[src/rtl/divider_sequencer.sv]
// divider_sequencer: plays a register-programmed table of (divide value,
// duration) steps into the div_num input of an N+1 frequency divider.
// Step durations are counted in ticks from a programmable prescaler.
// Optional feature: define DIVIDER_SEQ_GLIDE_EN to make div_num slide by one
// count per tick toward each non-rest target instead of jumping to it.
module divider_sequencer #(
  parameter int DEPTH  = 16,
  parameter int AW     = 4,
  parameter int DUR_W  = 8,
  parameter int TICK_W = 16
) (
  input  logic              clk,
  input  logic              rst,
  input  logic              wr_en,
  input  logic [AW-1:0]     wr_addr,
  input  logic [10:0]       wr_div,
  input  logic [DUR_W-1:0]  wr_dur,
  input  logic [AW-1:0]     len,
  input  logic [TICK_W-1:0] tick_period,
  input  logic              loop,
  input  logic              start,
  input  logic              stop,
  output logic [10:0]       div_num,
  output logic              gate,
  output logic              busy,
  output logic [AW-1:0]     step_idx,
  output logic              step_pulse,
  output logic              done
);

  typedef enum logic [1:0] {
    S_IDLE,
    S_LOAD,
    S_PLAY
  } state_t;

  state_t             state;
  logic [10:0]        mem_div [DEPTH];
  logic [DUR_W-1:0]   mem_dur [DEPTH];
  logic [10:0]        ld_div;
  logic [DUR_W-1:0]   ld_dur;
  logic [DUR_W-1:0]   rd_dur_p1;
  logic [DUR_W-1:0]   dur_last;
  logic [TICK_W-1:0]  presc;
  logic [DUR_W-1:0]   tick_cnt;
  logic               tick;
  logic               step_end;

`ifdef DIVIDER_SEQ_GLIDE_EN
  logic [10:0]        rd_div_p1;

  // Move one count toward the target, or stay put once it is reached.
  function automatic logic [10:0] glide_step(input logic [10:0] cur,
                                             input logic [10:0] tgt);
    if (cur < tgt)      glide_step = cur + 11'd1;
    else if (cur > tgt) glide_step = cur - 11'd1;
    else                glide_step = cur;
  endfunction
`endif

  // Stretch a zero duration to one tick so every step has a defined end.
  function automatic logic [DUR_W-1:0] dur_eff(input logic [DUR_W-1:0] d);
    dur_eff = (d == '0) ? DUR_W'(1) : d;
  endfunction

  assign ld_div   = mem_div[step_idx];
  assign ld_dur   = mem_dur[step_idx];
  assign dur_last = rd_dur_p1 - DUR_W'(1);
  assign tick     = (presc >= tick_period);
  assign step_end = tick && (tick_cnt == dur_last);

  // Table storage: writable at any time, never reset; a same-edge read sees old data.
  always_ff @(posedge clk) begin
    if (wr_en) begin
      mem_div[wr_addr] <= wr_div;
      mem_dur[wr_addr] <= wr_dur;
    end
  end

  // Registered table read, captured at the end of the LOAD cycle.
  always_ff @(posedge clk) begin
    if (state == S_LOAD) begin
      rd_dur_p1 <= dur_eff(ld_dur);
`ifdef DIVIDER_SEQ_GLIDE_EN
      rd_div_p1 <= ld_div;
`endif
    end
  end

  // Sequencer FSM with prescaler, tick counter and registered outputs.
  always_ff @(posedge clk or posedge rst) begin
    if (rst) begin
      state      <= S_IDLE;
      div_num    <= '0;
      gate       <= 1'b0;
      busy       <= 1'b0;
      step_idx   <= '0;
      step_pulse <= 1'b0;
      done       <= 1'b0;
      presc      <= '0;
      tick_cnt   <= '0;
    end else begin
      step_pulse <= 1'b0;
      done       <= 1'b0;
      if (stop) begin
        // Abort wins over everything, including a simultaneous start.
        state <= S_IDLE;
        busy  <= 1'b0;
        gate  <= 1'b0;
      end else begin
        case (state)
          S_IDLE: begin
            gate <= 1'b0;
            if (start) begin
              step_idx <= '0;
              busy     <= 1'b1;
              state    <= S_LOAD;
            end
          end
          S_LOAD: begin
            presc      <= '0;
            tick_cnt   <= '0;
            step_pulse <= 1'b1;
            gate       <= (ld_div != 11'd0);
`ifndef DIVIDER_SEQ_GLIDE_EN
            // A rest leaves the divider on its previous value.
            if (ld_div != 11'd0) div_num <= ld_div;
`endif
            state      <= S_PLAY;
          end
          S_PLAY: begin
            if (tick) begin
              presc <= '0;
`ifdef DIVIDER_SEQ_GLIDE_EN
              if (rd_div_p1 != 11'd0) div_num <= glide_step(div_num, rd_div_p1);
`endif
              if (step_end) begin
                tick_cnt <= '0;
                if (step_idx < len) begin
                  step_idx <= step_idx + AW'(1);
                  state    <= S_LOAD;
                end else if (loop) begin
                  step_idx <= '0;
                  state    <= S_LOAD;
                end else begin
                  state <= S_IDLE;
                  busy  <= 1'b0;
                  gate  <= 1'b0;
                  done  <= 1'b1;
                end
              end else begin
                tick_cnt <= tick_cnt + DUR_W'(1);
              end
            end else begin
              presc <= presc + TICK_W'(1);
            end
          end
          default: begin
            state <= S_IDLE;
            busy  <= 1'b0;
            gate  <= 1'b0;
          end
        endcase
      end
    end
  end

endmodule

[config.mk]
export PLATFORM = ihp-sg13g2
export DESIGN_NAME = divider_sequencer
export DESIGN_NICKNAME = d
export VERILOG_FILES = /design/src/rtl/divider_sequencer.sv
export SDC_FILE = /design/constraint.sdc
export NUM_CORES = 1
export LEC_CHECK = 0
export ABC_AREA = 1
export BUFFER_PORTS_ARGS = -buffer_cell sg13g2_buf_2
export CAP_MARGIN = 20
export CORE_ASPECT_RATIO = 0.7
export CORE_MARGIN = 20
export CORE_UTILIZATION = 40
export CTS_CLUSTER_DIAMETER = 120
export DETAILED_ROUTE_END_ITERATION = 12
export MAX_ROUTING_LAYER = Metal4
export PLACE_DENSITY = 0.58
export SLEW_MARGIN = 15
export SYNTH_ARGS = -nofsm -noshare
export SYNTH_HDL_FRONTEND = slang
export SYNTH_SLANG_ARGS = --single-unit
[constraint.sdc]
create_clock -name clk -period 1.77 [get_ports clk]
set_clock_uncertainty 0.15 [all_clocks]
set_input_delay 0.177 -clock clk [delete_from_list [all_inputs] [get_ports clk]]
set_output_delay 0.177 -clock clk [all_outputs]
set_load 0.05 [all_outputs]
==> impl_results.md <==
- Layout Cells excl Fill: 2628
- Sequential area share after synthesis: 55.36%
- Clock sinks: 357
- Main flop type after synthesis: dfrbpq_1
- DRT iter0 DRCs: 569
- PnR Total Power: 25.99 mW
- Initial Util: 40.84%
- Yosys top cell area share: 55.36%
- Max Fclk: 499.0 MHz
- Max Buffers Root-to-Sink: 3
- CP Max Fanout: 8
- Actual slew at the worst max-slew pin: 0.3930 ns
- Post-route setup slack: -0.2339 ns
- IO Pins: 68
- Hold slack: 0.06898 ns
- DP Cell Count: 2526
- Port Buf Inserts: 67
- Top cells by area, synth: dfrbpq_1 (55%), o21ai_1 (10%), nand2_1 (9.9%)
- # Taps: 0
- Num CTS Buffers: 54
- Drt pass-1 iters: 4
- Max-fanout violation count: 0
- Grt ovf: 0
- Die area: 103400 µm²
- Worst EP required: 1.78 ns
- Headroom to the max-slew limit: 84.33%
- DP HPWL: 54190 µm
- Largest net degree at the start of global routing: 9
- RSZ-0062 raised after global routing: yes
- DR WL/cell: 26.60 µm
- Worst Hold Class: primary input to flip-flop
- GPL Wtd Cong: 0.5937
- Status: complete, but fails checks
- Initial antenna violation count: 0
- Syn Area/Cell: 15.92 µm²
- Die span in y: 275.1 µm
- Nets: 2675
- Number of global-route vias before repair: 15410
- Crit path time final: 2.004 ns
- Die width: 375.9 µm
- Synth cell types: 37
- First-pass GRT wire length: 106500 µm
- Startpoint types: flip-flop
- Violated checks: negative setup slack
- P&R area growth vs syn: 24.52%
- Cell Area, Placed: 35800 µm²
- Core footprint: 77360 µm²
- Hold Fails Final Rpt: 0
- Via count of the routed design: 14690
- Worst-path clk slew: 0.03 ns
- Largest area contributor in the netlist: dfrbpq_1
- ANT nets after route: 0
- Final instance area: 39340 µm²
- Kind of critical path: flip-flop to flip-flop
- Row count: 61
- VDD IR max: 0.01620 V
- LEAKAGE: 2596 nW
- Clock tree from TritonCTS: done
- Yosys warns: 1
- Yosys reg bits: 357
- Syn Inst Count: 1984
- Cell Area, Synth: 31590 µm²
- Max Slew Vio Count: 0
- Via density: 5.589
- Finish-stage setup viols: 14
- GRT Resource Usage Total: 12.00%
- Diode count: 0
- DRC Markers: 0
- Worst path arrival time: 2.01 ns
- Fin crit share: 113.2%
- Share of post-route cells with drive strength above 1: 12.98%
- Maxcap violations: 0
- Crit. End Element: flip-flop
- Clock Latency Late Sink: 0.28 ns
- Routed Wire Length: 69900 µm
- PD cells: 660.6 nW/µm²
- Layout Utilization: 50.85%
- Htree depth: 3
- Root buf cell: buf_16
-- Yosys cell counts, types with 20 or more instances --
cell,instances
nand3_1,74
nand2_1,429
nor4_1,24
nor3_1,31
buf_8,20
inv_1,120
o21ai_1,349
nand2b_1,26
a21oi_1,103
buf_1,88
nand2_2,30
nor2_1,179
dfrbpq_1,357
-- cell families after synthesis --
| family | Yosys count | synth area share [%] |
|---|---|---|
| AND/OR/NAND/NOR | 853 | 21.89 |
| AO/OA/AOI/OAI | 480 | 14.08 |
| flip-flops | 357 | 55.36 |
| buffers and inverters | 270 | 7.552 |
| XOR/XNOR | 20 | 0.9189 |
| multiplexers | 3 | 0.1723 |
| other | 1 | 0.02297 |
-- layout by cell type, fill, tap and decap left out, types with 13 or more instances in the layout --
master,instances
nor2_1,171
nand2_1,426
dlygate4sd3_1,20
buf_2,111
o21ai_1,349
nor4_2,14
nand2_2,33
xnor2_1,19
dfrbpq_1,352
a21oi_1,99
a22oi_1,16
buf_8,38
nand3_1,74
buf_16,60
buf_4,21
buf_1,221
nand4_1,14
nor4_1,14
nor2_2,24
nand2b_1,26
tiehi,312
inv_1,120
nor3_1,25
nor3_2,13
-- stage by stage --
step                      setup WS (ns)  setup TNS (ns)
final                           -0.2339          -2.663
after floorplan                 0.03159               0
after detailed placement        -0.4004          -4.493
after global routing            -0.3455          -4.358
after CTS                       -0.2203          -2.544
after global placement          -0.4016          -4.719
-- report_power, final --
part	switching [mW]	internal (mW)
combinational	2.92	2.09
clock	2.43	4.72
sequential	0.662	13.2
total	6.01	20.0
-- layout make-up --
type                       instances  area [µm²]
inverter                         132       791.1
sequential                       357       17500
clock buffer                      58        2609
timing repair buffer             413        4251
tie                              312        2264
multi-input combinational       1356       11920
fill                            4509       38030
-- layer usage --
metal	vias to the layer above	track usage [%]	wire length (µm)
Metal1	7789	-	-
Metal2	6714	18.82	34050
Metal3	185	16.07	34670
Metal4	0	0.05286	1176
Metal5	-	-	0
-- final timing paths --
kind	start	endpoint	slack [ns]	cells after the start
worst max-delay path	step_idx[1]	div_num[3]	-0.23	15
worst min-delay path	wr_div[7]	mem_div[7][7]	0.07	3
worst max register to register	step_idx[1]	div_num[3]	-0.23	15
worst min register to register	mem_dur[8][3]	mem_dur[8][3]	0.14	2
max in group asynchronous	rst	presc[8]	0.60	5
min in group asynchronous	rst	step_pulse	0.35	3
-- registers in the layout, indices dropped and copies added, names as in the netlist, 2 cells and up --
signal     count
mem_dur      128
div_num       11
tick_cnt       8
mem_div      176
step_idx       4
state          2
rd_dur_p1      8
presc         16
-- critical path, stage by stage, from the launching register on --
cell and delay (ns):
dfrbpq_2 0.24, nand2_2 0.12, buf_1 0.10, buf_1 0.08
buf_8 0.09, o21ai_1 0.11, nor4_2 0.06, nor3_2 0.10
a21oi_2 0.05, nor4_2 0.23, nand3_1 0.17, buf_4 0.12
buf_8 0.08, buf_16 0.07, nand3_1 0.06, nand2_2 0.05
-- repair_timing --
item | CTS | global route
endpoints found under the setup margin | 13 | 47
resized for setup | 31 | 27
setup buffers | 18 | 6
pin swaps | 21 | 11
hold buffers | 20 | 0
hold endpoints to repair | 25 | 0
Note: power is estimated with default switching activity, not from simulation.
